--- src/rtl/dadda_mul_arbiter_pkg.sv ---
// Shared widths and FSM state encoding for the shared 4x4 Dadda multiplier
// arbiter and its multiplier core.
package dadda_pkg;

  localparam int OP_W   = 4;
  localparam int PROD_W = 8;

  typedef enum logic [1:0] {
    IDLE = 2'd0,
    CALC = 2'd1,
    DONE = 2'd2
  } state_e;

endpackage

--- src/rtl/dadda_mul_arbiter_if.sv ---
// Request/response bundle between the operand clients and the multiplier arbiter.
interface dadda_mul_arbiter_if #(
  parameter int NUM_REQ = 4,
  parameter int ID_W    = 2
);
  import dadda_pkg::*;

  // A transfer happens on a rising edge where valid && ready. Once valid is
  // raised, the source holds its payload stable until it is accepted (a request
  // port may withdraw valid before its grant). Ready never depends on a
  // registered acceptance of the same cycle.
  logic [NUM_REQ-1:0]      req_valid;
  logic [OP_W*NUM_REQ-1:0] req_a;
  logic [OP_W*NUM_REQ-1:0] req_b;
  logic [NUM_REQ-1:0]      req_ready;

  logic                    rsp_valid;
  logic                    rsp_ready;
  logic [ID_W-1:0]         rsp_id;
  logic [PROD_W-1:0]       rsp_product;

  modport master (
    output req_valid, req_a, req_b, rsp_ready,
    input  req_ready, rsp_valid, rsp_id, rsp_product
  );

  modport slave (
    input  req_valid, req_a, req_b, rsp_ready,
    output req_ready, rsp_valid, rsp_id, rsp_product
  );

endinterface

--- src/rtl/dadda_mul_arbiter_mult.sv ---
// Combinational 4x4 unsigned Dadda multiplier: AND-array partial products,
// two reduction stages (height 4 -> 3 -> 2), then a final carry-propagate add.
module dadda_multiplier (
  input  logic [3:0] a_i,
  input  logic [3:0] b_i,
  output logic [7:0] p_o
);

  logic p00, p01, p02, p03;
  logic p10, p11, p12, p13;
  logic p20, p21, p22, p23;
  logic p30, p31, p32, p33;

  // p<i><j> = a[j] & b[i], weight i+j
  assign p00 = a_i[0] & b_i[0];
  assign p01 = a_i[1] & b_i[0];
  assign p02 = a_i[2] & b_i[0];
  assign p03 = a_i[3] & b_i[0];
  assign p10 = a_i[0] & b_i[1];
  assign p11 = a_i[1] & b_i[1];
  assign p12 = a_i[2] & b_i[1];
  assign p13 = a_i[3] & b_i[1];
  assign p20 = a_i[0] & b_i[2];
  assign p21 = a_i[1] & b_i[2];
  assign p22 = a_i[2] & b_i[2];
  assign p23 = a_i[3] & b_i[2];
  assign p30 = a_i[0] & b_i[3];
  assign p31 = a_i[1] & b_i[3];
  assign p32 = a_i[2] & b_i[3];
  assign p33 = a_i[3] & b_i[3];

  // Stage 1: bring every column down to height 3
  logic s13, c13, s14, c14;
  assign s13 = p03 ^ p12;
  assign c13 = p03 & p12;
  assign s14 = p13 ^ p22;
  assign c14 = p13 & p22;

  // Stage 2: bring every column down to height 2
  logic s22, c22, s23, c23, s24, c24, s25, c25;
  assign s22 = p02 ^ p11;
  assign c22 = p02 & p11;
  assign s23 = s13 ^ p21 ^ p30;
  assign c23 = (s13 & p21) | (s13 & p30) | (p21 & p30);
  assign s24 = s14 ^ p31 ^ c13;
  assign c24 = (s14 & p31) | (s14 & c13) | (p31 & c13);
  assign s25 = p23 ^ p32 ^ c14;
  assign c25 = (p23 & p32) | (p23 & c14) | (p32 & c14);

  logic [7:0] row_x, row_y;
  assign row_x = {1'b0, p33, s25, s24, s23, s22, p01, p00};
  assign row_y = {c25, c24, c23, c22, p20, p10, 1'b0};
  assign p_o   = row_x + row_y;

endmodule

--- src/rtl/dadda_mul_arbiter.sv ---
// Round-robin front end that shares one Dadda multiplier between NUM_REQ
// requesters, with registered operands and a registered, held result.
module dadda_mul_arbiter
  import dadda_pkg::*;
#(
  parameter int NUM_REQ = 4,
  parameter int ID_W    = $clog2(NUM_REQ),
  parameter int CNT_W   = 16
) (
  input  logic               clk,
  input  logic               rst_n,
  dadda_mul_arbiter_if.slave bus,
  output logic               busy,
  output logic [CNT_W-1:0]   op_count,
  output logic [1:0]         dbg_state
);

  localparam logic [1:0] S_IDLE = IDLE;
  localparam logic [1:0] S_CALC = CALC;
  localparam logic [1:0] S_DONE = DONE;

  logic [1:0]        state_q, state_d;
  logic [ID_W-1:0]   rr_ptr_q, rr_ptr_d;
  logic [OP_W-1:0]   op_a_q, op_a_d;
  logic [OP_W-1:0]   op_b_q, op_b_d;
  logic [ID_W-1:0]   grant_id_q, grant_id_d;
  logic              rsp_valid_q, rsp_valid_d;
  logic [ID_W-1:0]   rsp_id_q, rsp_id_d;
  logic [PROD_W-1:0] rsp_product_q, rsp_product_d;
  logic [CNT_W-1:0]  op_count_q, op_count_d;

  logic [NUM_REQ-1:0] pick;
  logic [ID_W-1:0]    pick_idx;
  logic               pick_any;
  logic [PROD_W-1:0]  mult_p;

  // First valid index at or after the pointer, wrapping; one-hot result.
  function automatic logic [NUM_REQ-1:0] rr_pick(
    input logic [NUM_REQ-1:0] v,
    input logic [ID_W-1:0]    ptr
  );
    logic [NUM_REQ-1:0] g;
    logic               found;
    int                 idx;
    g     = '0;
    found = 1'b0;
    for (int k = 0; k < NUM_REQ; k++) begin
      idx = (int'(ptr) + k) % NUM_REQ;
      if (!found && v[idx[ID_W-1:0]]) begin
        g[idx[ID_W-1:0]] = 1'b1;
        found            = 1'b1;
      end
    end
    return g;
  endfunction

  always_comb begin
    pick     = rr_pick(bus.req_valid, rr_ptr_q);
    pick_idx = '0;
    for (int k = 0; k < NUM_REQ; k++) begin
      if (pick[k]) pick_idx = ID_W'(k);
    end
  end

  assign pick_any = |pick;

  dadda_multiplier u_mult (
    .a_i (op_a_q),
    .b_i (op_b_q),
    .p_o (mult_p)
  );

  always_comb begin
    state_d       = state_q;
    rr_ptr_d      = rr_ptr_q;
    op_a_d        = op_a_q;
    op_b_d        = op_b_q;
    grant_id_d    = grant_id_q;
    rsp_valid_d   = rsp_valid_q;
    rsp_id_d      = rsp_id_q;
    rsp_product_d = rsp_product_q;
    op_count_d    = op_count_q;
    case (state_q)
      S_IDLE: begin
        if (pick_any) begin
          op_a_d     = bus.req_a[pick_idx*OP_W +: OP_W];
          op_b_d     = bus.req_b[pick_idx*OP_W +: OP_W];
          grant_id_d = pick_idx;
          state_d    = S_CALC;
        end
      end
      S_CALC: begin
        rsp_product_d = mult_p;
        rsp_id_d      = grant_id_q;
        rsp_valid_d   = 1'b1;
        state_d       = S_DONE;
      end
      S_DONE: begin
        if (bus.rsp_ready) begin
          rsp_valid_d = 1'b0;
          op_count_d  = op_count_q + CNT_W'(1);
          // Fairness: the requester just served becomes lowest priority.
          rr_ptr_d    = (grant_id_q == ID_W'(NUM_REQ - 1)) ? '0
                                                            : grant_id_q + ID_W'(1);
          state_d     = S_IDLE;
        end
      end
      default: state_d = S_IDLE;
    endcase
  end

  always_ff @(posedge clk or negedge rst_n) begin
    if (!rst_n) begin
      state_q       <= S_IDLE;
      rr_ptr_q      <= '0;
      op_a_q        <= '0;
      op_b_q        <= '0;
      grant_id_q    <= '0;
      rsp_valid_q   <= 1'b0;
      rsp_id_q      <= '0;
      rsp_product_q <= '0;
      op_count_q    <= '0;
    end else begin
      state_q       <= state_d;
      rr_ptr_q      <= rr_ptr_d;
      op_a_q        <= op_a_d;
      op_b_q        <= op_b_d;
      grant_id_q    <= grant_id_d;
      rsp_valid_q   <= rsp_valid_d;
      rsp_id_q      <= rsp_id_d;
      rsp_product_q <= rsp_product_d;
      op_count_q    <= op_count_d;
    end
  end

  assign bus.req_ready   = (state_q == S_IDLE) ? pick : '0;
  assign bus.rsp_valid   = rsp_valid_q;
  assign bus.rsp_id      = rsp_id_q;
  assign bus.rsp_product = rsp_product_q;
  assign busy            = (state_q != S_IDLE);
  assign op_count        = op_count_q;
  assign dbg_state       = state_q;

endmodule

--- src/flat_wrapper.sv ---
// flat-port wrapper written by rule: the top's interface ports become plain ports
module dadda_mul_arbiter_flat import dadda_pkg::*;
#(
  parameter int NUM_REQ = 4,
  parameter int ID_W    = $clog2(NUM_REQ),
  parameter int CNT_W   = 16
)
  (clk, rst_n, busy, op_count, dbg_state, bus_req_valid, bus_req_a, bus_req_b, bus_rsp_ready, bus_req_ready, bus_rsp_valid, bus_rsp_id, bus_rsp_product);
  dadda_mul_arbiter_if #(.NUM_REQ(NUM_REQ), .ID_W(ID_W)) bus_i ();
  input  logic clk;
  input  logic rst_n;
  output logic busy;
  output logic [CNT_W-1:0] op_count;
  output logic [1:0] dbg_state;
  input wire logic [$bits(bus_i.req_valid)-1:0] bus_req_valid;
  input wire logic [$bits(bus_i.req_a)-1:0] bus_req_a;
  input wire logic [$bits(bus_i.req_b)-1:0] bus_req_b;
  input wire logic [$bits(bus_i.rsp_ready)-1:0] bus_rsp_ready;
  output wire logic [$bits(bus_i.req_ready)-1:0] bus_req_ready;
  output wire logic [$bits(bus_i.rsp_valid)-1:0] bus_rsp_valid;
  output wire logic [$bits(bus_i.rsp_id)-1:0] bus_rsp_id;
  output wire logic [$bits(bus_i.rsp_product)-1:0] bus_rsp_product;
  assign bus_i.req_valid = bus_req_valid;
  assign bus_i.req_a = bus_req_a;
  assign bus_i.req_b = bus_req_b;
  assign bus_i.rsp_ready = bus_rsp_ready;
  assign bus_req_ready = bus_i.req_ready;
  assign bus_rsp_valid = bus_i.rsp_valid;
  assign bus_rsp_id = bus_i.rsp_id;
  assign bus_rsp_product = bus_i.rsp_product;
  dadda_mul_arbiter #(.NUM_REQ(NUM_REQ), .ID_W(ID_W), .CNT_W(CNT_W)) u_core (.clk(clk), .rst_n(rst_n), .bus(bus_i), .busy(busy), .op_count(op_count), .dbg_state(dbg_state));
endmodule
--- config.mk ---
export PLATFORM = ihp-sg13g2
export DESIGN_NAME = dadda_mul_arbiter_flat
export DESIGN_NICKNAME = d
export VERILOG_FILES = /design/src/rtl/dadda_mul_arbiter_pkg.sv /design/src/rtl/dadda_mul_arbiter_if.sv /design/src/rtl/dadda_mul_arbiter_mult.sv /design/src/rtl/dadda_mul_arbiter.sv /design/src/flat_wrapper.sv
export SDC_FILE = /design/constraint.sdc
export NUM_CORES = 1
export LEC_CHECK = 0
export BUFFER_PORTS_ARGS = -buffer_cell sg13g2_buf_2
export CAP_MARGIN = 25
export CORE_ASPECT_RATIO = 1.4
export CORE_MARGIN = 20
export CORE_UTILIZATION = 59
export DETAILED_ROUTE_END_ITERATION = 12
export PLACE_DENSITY = 0.9
export SKIP_LAST_GASP = 1
export SYNTH_ARGS = -nofsm -noshare
export SYNTH_HDL_FRONTEND = slang
export SYNTH_SLANG_ARGS = --single-unit
--- constraint.sdc ---
create_clock -name clk -period 2.9 [get_ports clk]
set_input_delay 0.145 -clock clk [delete_from_list [all_inputs] [get_ports clk]]
set_output_delay 0.145 -clock clk [all_outputs]
set_load 0.01 [all_outputs]
Word-level counts from Yosys, hierarchy flattened
Index checks and enable logic that the tools add are counted.
{ "totals": {"memories": 0, "reg_bits": 41, "romBits": 0, "out_inout_bits": 34, "word_cells": 127, "latch_bits": 0, "ramBits": 0, "in_bits": 39} }
{ "classes": {"muxes": 33, "div_mod_pow": 0, "multipliers": 0, "n_eq_ne": 5, "n_reduce_logical": 18, "n_addsub": 6, "magnitude_cmp": 8, "shifts": 2, "bitwise": 46} }
{ "ops": {"columns": ["operator", "count"], "rows": [
  ["indexed part select 16 x 5 -> 4 bit", 2],
  ["AND 1 bit", 28],
  ["two-way mux 4 bit", 5],
  ["adder 16 x 1 -> 16 bit, second input constant", 1],
  ["two-way mux 1 bit", 13],
  ["less-than comparator 2 x 3 -> 1 bit, second input constant", 4],
  ["bitwise OR 4 bit", 3],
  ["two-way mux 2 bit", 5],
  ["bitwise XOR 1 bit", 9],
  ["adder 7 x 7 -> 8 bit", 1],
  ["binary-select mux 1 bit (select 2 bit)", 4],
  ["demux 1 bit (select 2 bit)", 4],
  ["greater-or-equal comparator 2 x 1 -> 1 bit, second input constant", 4],
  ["AND reduction 2 bit", 4],
  ["logical AND 1 bit", 7],
  ["bitwise OR 1 bit", 6],
  ["case mux 2 bit (3 select lines)", 1],
  ["adder 2 x 1 -> 2 bit, second input constant", 2],
  ["adder 2 bit, second input constant", 2],
  ["equality test 2 bit, second input constant", 2],
  ["nonzero test 2 bit", 2],
  ["OR reduction 4 bit", 1],
  ["zero test 1 bit", 3],
  ["equality test 2 x 1 -> 1 bit, second input constant", 1],
  ["other kinds (4)", 4]
]} }

Logic depth before layout (Yosys ltp)
Gate-level depths: netlist (run 1).
{ "logic_depth": {"depth_word": 16, "depth_mapped": 9, "depth_no_buf": 7} }

By module
Synthesis (run 1) repeated with hierarchy kept, for this count alone.
{ "unflattened": {"hier_cells": 330, "hier_area_um2": 5045.6} }
{ "modules_own_cells": {"columns": ["module", "area_per_inst_um2", "n_inst", "seq_area_each_um2", "cells_each"], "rows": [
  ["dadda_mul_arbiter", 3899.1, 1, 2008.5, 218],
  ["dadda_multiplier", 1146.5, 1, 0.0, 112]
]} }

Least setup slack after synthesis (run 1)
Ideal clock, no wire load.
{ "synth_timing": {"path_kind": "register to register", "from": "reg u_core.state_q[1] (netlist: u_core.dbg_state[1])", "to": "reg u_core.op_count_q[15] (netlist: u_core.op_count[15])", "path_buffers": 1, "arrival_ns": 1.212, "stages_incl_launch_ff": 9, "required_ns": 2.777, "setup_time_ns": 0.123, "path_slack_ns": 1.565, "synth_period_minus_slack_ns": 1.335, "cell_sequence": "dfrbpq_1 > nand3b_1 > buf_4 > nor4_2 > and3_2 > nand3_1 > nor2_2 > nand3_1 > xnor2_1"} }
{ "synth_via": {"elab_chain_len": 2} }
{ "synth_lines": {"columns": ["element", "line", "rtl"], "rows": [
  ["from (decl)", "dadda_mul_arbiter.sv:22", "logic [1:0] state_q, state_d;"],
  ["from (signal assigned)", "dadda_mul_arbiter.sv:124", "state_q <= state_d;"],
  ["equality test 2 bit", "dadda_mul_arbiter.sv:83", "case (state_q)"],
  ["AND reduction 2 bit (no line)", null, null],
  ["to (signal assigned)", "dadda_mul_arbiter.sv:132", "op_count_q <= op_count_d;"],
  ["to (decl)", "dadda_mul_arbiter.sv:30", "logic [CNT_W-1:0] op_count_q, op_count_d;"]
]} }
No other way between the ends.
A chain may end at the register's enable or synchronous reset.

Worst setup path after layout (run 1)
{ "layout_timing": {"from": "reg u_core.op_b_q[3]", "to": "reg u_core.rsp_product_q[6] (netlist: u_core.bus.rsp_product[6])"} }
{ "layout_via": {"elab_chain_len": 5, "elab_cells_between_ends": 22, "classes_between": "add/sub: 1; bitwise: 21"} }
{ "layout_lines": {"columns": ["element", "line", "rtl"], "rows": [
  ["from (decl)", "dadda_mul_arbiter.sv:25", "logic [OP_W-1:0] op_b_q, op_b_d;"],
  ["from (signal assigned)", "dadda_mul_arbiter.sv:127", "op_b_q <= op_b_d;"],
  ["AND 1 bit (on tied branches)", "dadda_mul_arbiter_mult.sv:27, dadda_mul_arbiter_mult.sv:28, dadda_mul_arbiter_mult.sv:29", null],
  ["AND 1 bit (on tied branches)", "dadda_mul_arbiter_mult.sv:44, dadda_mul_arbiter_mult.sv:46, dadda_mul_arbiter_mult.sv:48", null],
  ["bitwise OR 1 bit (on tied branches) (2 in a row)", "dadda_mul_arbiter_mult.sv:44, dadda_mul_arbiter_mult.sv:46, dadda_mul_arbiter_mult.sv:48", null],
  ["adder 7 x 7 -> 8 bit *", "dadda_mul_arbiter_mult.sv:53", "assign p_o = row_x + row_y;"],
  ["to (signal assigned)", "dadda_mul_arbiter.sv:131", "rsp_product_q <= rsp_product_d;"],
  ["to (decl)", "dadda_mul_arbiter.sv:29", "logic [PROD_W-1:0] rsp_product_q, rsp_product_d;"]
]} }
Mark *: on every way between the ends. The rest lies on a longest branch, timed or not.

==> results of run 1 <==
==> metal layers <==
metal   up-vias  track usage  routed length, microns
Metal1     1197            -                       -
Metal4        2      0.00113                     319
Metal2     1019        0.214                    5040
Metal3       74        0.102                    3660
Metal5        -            0                      23
==> cells in the mapped netlist, types with 8 or more instances <==
master / count / area [sq um]
dfrbpq_1: 41 / 2010
nor2_1: 19 / 138
mux2_1: 36 / 653
o21ai_1: 28 / 254
nand2_1: 31 / 225
a21oi_1: 9 / 81.6
nor3_1: 8 / 72.6
xnor2_1: 23 / 334
inv_1: 9 / 49.0
nand3_1: 10 / 90.7
nand2b_1: 11 / 99.8
==> power groups by stage <==
stage / Clock (mW) / Sequential (mW) / Combinational [mW]
finish: 0.248 / 1.17 / 1.16
global route: 0.278 / 1.19 / 1.28
CTS: 0.256 / 1.17 / 1.16
detailed placement: 0 / 1.18 / 1.16
global placement: 0 / 1.17 / 1.12
floorplan: 0 / 1.16 / 0.933
==> cell type report <==
type                       count  area, sq um
fill                         371         2190
inverter                       9         49.0
timing repair buffer          91          791
clock inverter                 7         38.1
clock buffer                   9          131
multi-input combinational    221         2480
sequential                    41         2010
==> flip-flops by register name (all words and copies together), names as in the netlist <==
name,cells
u_core.bus.rsp_product,8
u_core.grant_id_q,2
u_core.bus.rsp_valid,1
u_core.op_a_q,4
u_core.op_count,16
u_core.bus.rsp_id,2
u_core.rr_ptr_q,2
u_core.dbg_state,2
u_core.op_b_q,4
==> kinds of logic (layout without fill, tap and decap cells) <==
logic type             after synthesis  after routing  share of synthesized area
AO/OA/AOI/OAI                       48             48                      0.101
XOR/XNOR                            28             28                     0.0857
buffers and inverters               25            116                     0.0536
flip-flops                          41             41                      0.424
multiplexers                        36             36                      0.138
AND/OR/NAND/NOR                    109            109                      0.199
==> stage by stage <==
stage                     utilization  total power, mW  instances  cell area, sq um
after floorplan                     -             2.09        287              4740
after global placement          0.693             2.29        362              5330
after detailed placement        0.693             2.34        362              5330
after CTS                       0.715             2.59        378              5500
after global routing            0.715             2.75        378              5500
final                           0.715             2.58        378              5500
==> worst min path at each step <==
stage | startpoint | slack (ns) | end | cells past startpoint
3_5_place_dp | u_core.bus.rsp_product[4] | 0.28 | u_core.bus.rsp_product[4] | 2
5_1_grt | bus_rsp_ready | 0.07 | u_core.dbg_state[1] | 2
6_report | bus_rsp_ready | 0.09 | u_core.dbg_state[1] | 2
4_1_cts | bus_rsp_ready | 0.07 | u_core.dbg_state[1] | 2
3_3_place_gp | u_core.bus.rsp_product[2] | 0.27 | u_core.bus.rsp_product[2] | 2
2_1_floorplan | bus_rsp_ready | 0.23 | u_core.dbg_state[1] | 1
==> metrics.cfg, run 1 <==
[detailed_routing]
drt-initial-drc-count=193
totalWireLength_mm=9.05
avgRoutedWirePerCell_microns=23.9
vias=2292
drtAntennaViolNets=0
viasPerCell=6.06
drcViolationCount=0
dr.pass1.iters=4

[finish]
nets=412
area_growth_pct=15.9
drive_gt1_frac=0.222
layout_commonest_cell=buf_2
final_cell_mix=buf_2, dfrbpq_1, mux2_1
antenna_cells=0

[cts]
cts_tree=built
ctsHoldBuffers=0
post-cts-setup-buffers=0
numCtsBuffers=9
insertion_delay_ns=0.22
cts.clk_slew.worst_paths_ns=0.04
cts_resized=0
cts_root_buffer=buf_4
clock_sinks=41
cts_max_level=3
cts.path.max_buffers=2

[floorplanning]
start_util=0.617
die_h_microns=146
die_area_sq_um=16900
core_region_area_sq_um=7690
io_pins=73
tapCellCount=0
row_count=27
die_x_microns=116

[yosys]
syn-num-nets=326
syn_inst=287
synth_seq_cells=41
ys.flop_type=dfrbpq_1
syn_avg_cell_area_sq_um=16.5
yosysSeqAreaShare=0.424
synth.distinct_cells=30
ys_warn_count=1
syn_area_sq_um=4740

[sta]
tightest_slew_ns=0.338
slew_headroom=0.865
rsz0062_at_grt=false
finalClockSkew_ns=0.00581
drv_slew=0
whs_ns=0.0873
finalHoldViolations=0
setup_viol=0
fmax_ghz=0.635
layout_min_cycle_time_ns=1.57
drv_fanout=0
timing.final.ws_setup_ns=1.33
period_share=0.543
tns_ns=0

[pwr]
sw_frac_of_total=0.333
internal-power_mw=1.72
netSwitchingPower_mw=0.858
pwr-share-comb=0.451
sequentialPowerShare=0.452
p_per_area_nw_per_um2=469
p_leak_nw=169
clkPwrFrac=0.096
ir_worst_vdd_uv=5020

[setup_path]
path_delay_family=simple AND/OR/NAND/NOR gates
r2r_start=u_core.op_b_q[3]
critPathArrivalTime_ns=1.68
cp-startpoint=u_core.op_b_q[3]
crit_buf_inv=1
cp-start-kind=flop
worst_path_max_delay_cell=o21ai_1
path_cells=buf_1, nand2_1, and2_1, o21ai_1, a221oi_1, nor3_1, nor3_1, or3_1
cp_max_fo=8
r2r_cells=8
r2r_slack_ns=1.33
path_class=flop to flop
cp-end-kind=flop
worst-path-stages=8
endpoint=u_core.bus.rsp_product[6]
worstPathRequired_ns=3.01
r2r-end=u_core.bus.rsp_product[6]
cp_common_cell=nor3_1
cpPeakStageDelay_ns=0.28

[min_path]
hp-class=input port to flop

[global_route]
grt_pass1_vias=2222
track_usage=0.0754
grt_max_degree=9
grt_pass1_wl_mm=14.2
gr-total-overflow=0
antenna_found_initial=0

[run_status]
status=completed

[placement]
gp_congestion=0.569
place_ws_ns=1.37
dp_hpwl_mm=7.44
numPortBuffers=72

[flow_run]
drv_cap=0

Note: power is estimated with default switching activity, not from simulation.
==> run 2: changes to the inputs <==
- CORE_UTILIZATION: 59 -> 49
- PLACE_DENSITY: 0.9 -> 0.8
- clock period: 2.9 -> 1.36 ns (I/O delays scaled with it)
==> run 2 against run 1 <==
Against the previous run:
- fmax grew 20%
- clock-buffer cell count is the same
- die area grew 14%
- worst hold slack lost 0.013 ns
- cell count grew 9.5%
- worst setup slack lost 1.3 ns
- combinational power grew to 2.5 times the previous value
- sequential share of layout area shrank 2.1 points
- largest cell class unchanged
==> metrics.cfg, run 2 (synthesis results as in run 1) <==
[floorplanning]
row_count=30
start_util=0.507
core_region_area_sq_um=9360
die_h_microns=156
die_area_sq_um=19300
tapCellCount=0
io_pins=73
die_x_microns=123

[setup_path]
path_delay_family=simple AND/OR/NAND/NOR gates
cp-start-kind=flop
cp_common_cell=nand3_1
critPathArrivalTime_ns=1.42
cpPeakStageDelay_ns=0.19
worst_path_max_delay_cell=nor4_2
cp_max_fo=3
cp-end-kind=flop
path_cells=nand3b_1, nor4_2, and3_2, nand3_1, nor2_2, nand3_1, xnor2_1
crit_buf_inv=0
path_class=flop to flop
worstPathRequired_ns=1.47
r2r_slack_ns=0.04

[sta]
finalHoldViolations=0
rsz0062_at_grt=true
period_share=0.969
drv_fanout=0
tightest_slew_ns=0.306
fmax_ghz=0.759
slew_headroom=0.878
setup_viol=0
drv_slew=0
finalClockSkew_ns=0.00937
whs_ns=0.0742
layout_min_cycle_time_ns=1.32

[min_path]
hp-class=input port to async pin

[finish]
final_cell_mix=buf_2, buf_1, mux2_1, dfrbpq_1
area_growth_pct=23.6
fin_cells=414
nets=448
layout_commonest_cell=buf_2
fill_cells=498
drive_gt1_frac=0.263
final_area_sq_um=5860
largest_reg_flops=16
antenna_cells=0

[detailed_routing]
wl_metal2_mm=5.36
drcViolationCount=0
dr_wl_metal3_mm=3.76
viasPerCell=5.77
drtAntennaViolNets=0
dr.pass1.iters=4
dr_wl_metal4_microns=249
avgRoutedWirePerCell_microns=22.6
drt-initial-drc-count=179
vias=2390
totalWireLength_mm=9.38

[global_route]
grt_pass1_vias=2343
track_usage=0.0671
gr-total-overflow=0
grt_pass1_wl_mm=14.5
antenna_found_initial=0
grt_max_degree=9

[pwr]
p_leak_nw=252
sw_frac_of_total=0.333
ir_worst_vdd_uv=9580
p_per_area_nw_per_um2=1010
internal-power_mw=3.95
netSwitchingPower_mw=1.97
pwr-share-comb=0.494
clkPwrFrac=0.090
sequentialPowerShare=0.416

[placement]
numPortBuffers=72
dp.cells=387
dpl-instance-area_sq_um=5540
dp_hpwl_mm=7.63
gp_congestion=0.536

[cts]
cts.clk_slew.worst_paths_ns=0.04
clock_sinks=41
cts_tree=built
cts.path.max_buffers=2
cts_max_level=3
insertion_delay_ns=0.23
numCtsBuffers=9
cts_root_buffer=buf_4

[flow_run]
drv_cap=0

[run_status]
status=completed

run 2: power groups by stage:
stage	Sequential (mW)	Clock [mW]	Combinational, mW
2_1_floorplan	2.47	0	1.99
3_3_place_gp	2.45	0	2.68
3_5_place_dp	2.46	0	2.76
4_1_cts	2.45	0.546	2.77
5_1_grt	2.51	0.599	3.21
6_report	2.47	0.533	2.93
run 2: worst paths after layout:
| check | start | endpoint | depth (start not counted) |
|---|---|---|---|
| max | u_core.dbg_state[0] | u_core.op_count[15] | 7 |
| min | rst_n | u_core.bus.rsp_valid | 1 |
| max reg2reg | u_core.dbg_state[0] | u_core.op_count[15] | 7 |
| min reg2reg | u_core.bus.rsp_product[1] | u_core.bus.rsp_product[1] | 2 |
| max in group asynchronous | rst_n | u_core.bus.rsp_product[3] | 2 |
| min in group clk | bus_req_valid[1] | u_core.grant_id_q[0] | 4 |
run 2: layout make-up:
class,instances,area (sq um),share of cell area
inverters,9,49.0,0.00836
clock inverters,7,38.1,0.00650
clock buffers,9,131,0.0223
flip-flops and latches,41,2020,0.344
repair buffers,127,1110,0.189
multi-input cells,221,2520,0.429
run 2: what timing repair did:
action | in CTS | in global routing
setup buffers | 0 | 10
endpoints found under the setup margin | 0 | 14
hold buffers | 1 | 0
gates resized for setup | 0 | 17
hold endpoints to repair | 1 | 0
run 2: per-layer routing:
metal	global-route usage	part of all wire
Metal3	0.0939	0.40
Metal2	0.188	0.57
Metal4	0	0.027
Metal5	0	0.00021
run 2: stage by stage:
step | total power, mW | TNS [ns] | setup WS, ns | utilization
2_1_floorplan | 4.46 | 0 | 0.0246 | -
3_3_place_gp | 5.13 | 0 | 0.0773 | 0.592
3_5_place_dp | 5.22 | 0 | 0.00819 | 0.592
4_1_cts | 5.76 | 0 | 0.00278 | 0.612
5_1_grt | 6.32 | -0.189 | -0.0679 | 0.626
6_report | 5.93 | 0 | 0.0427 | 0.626
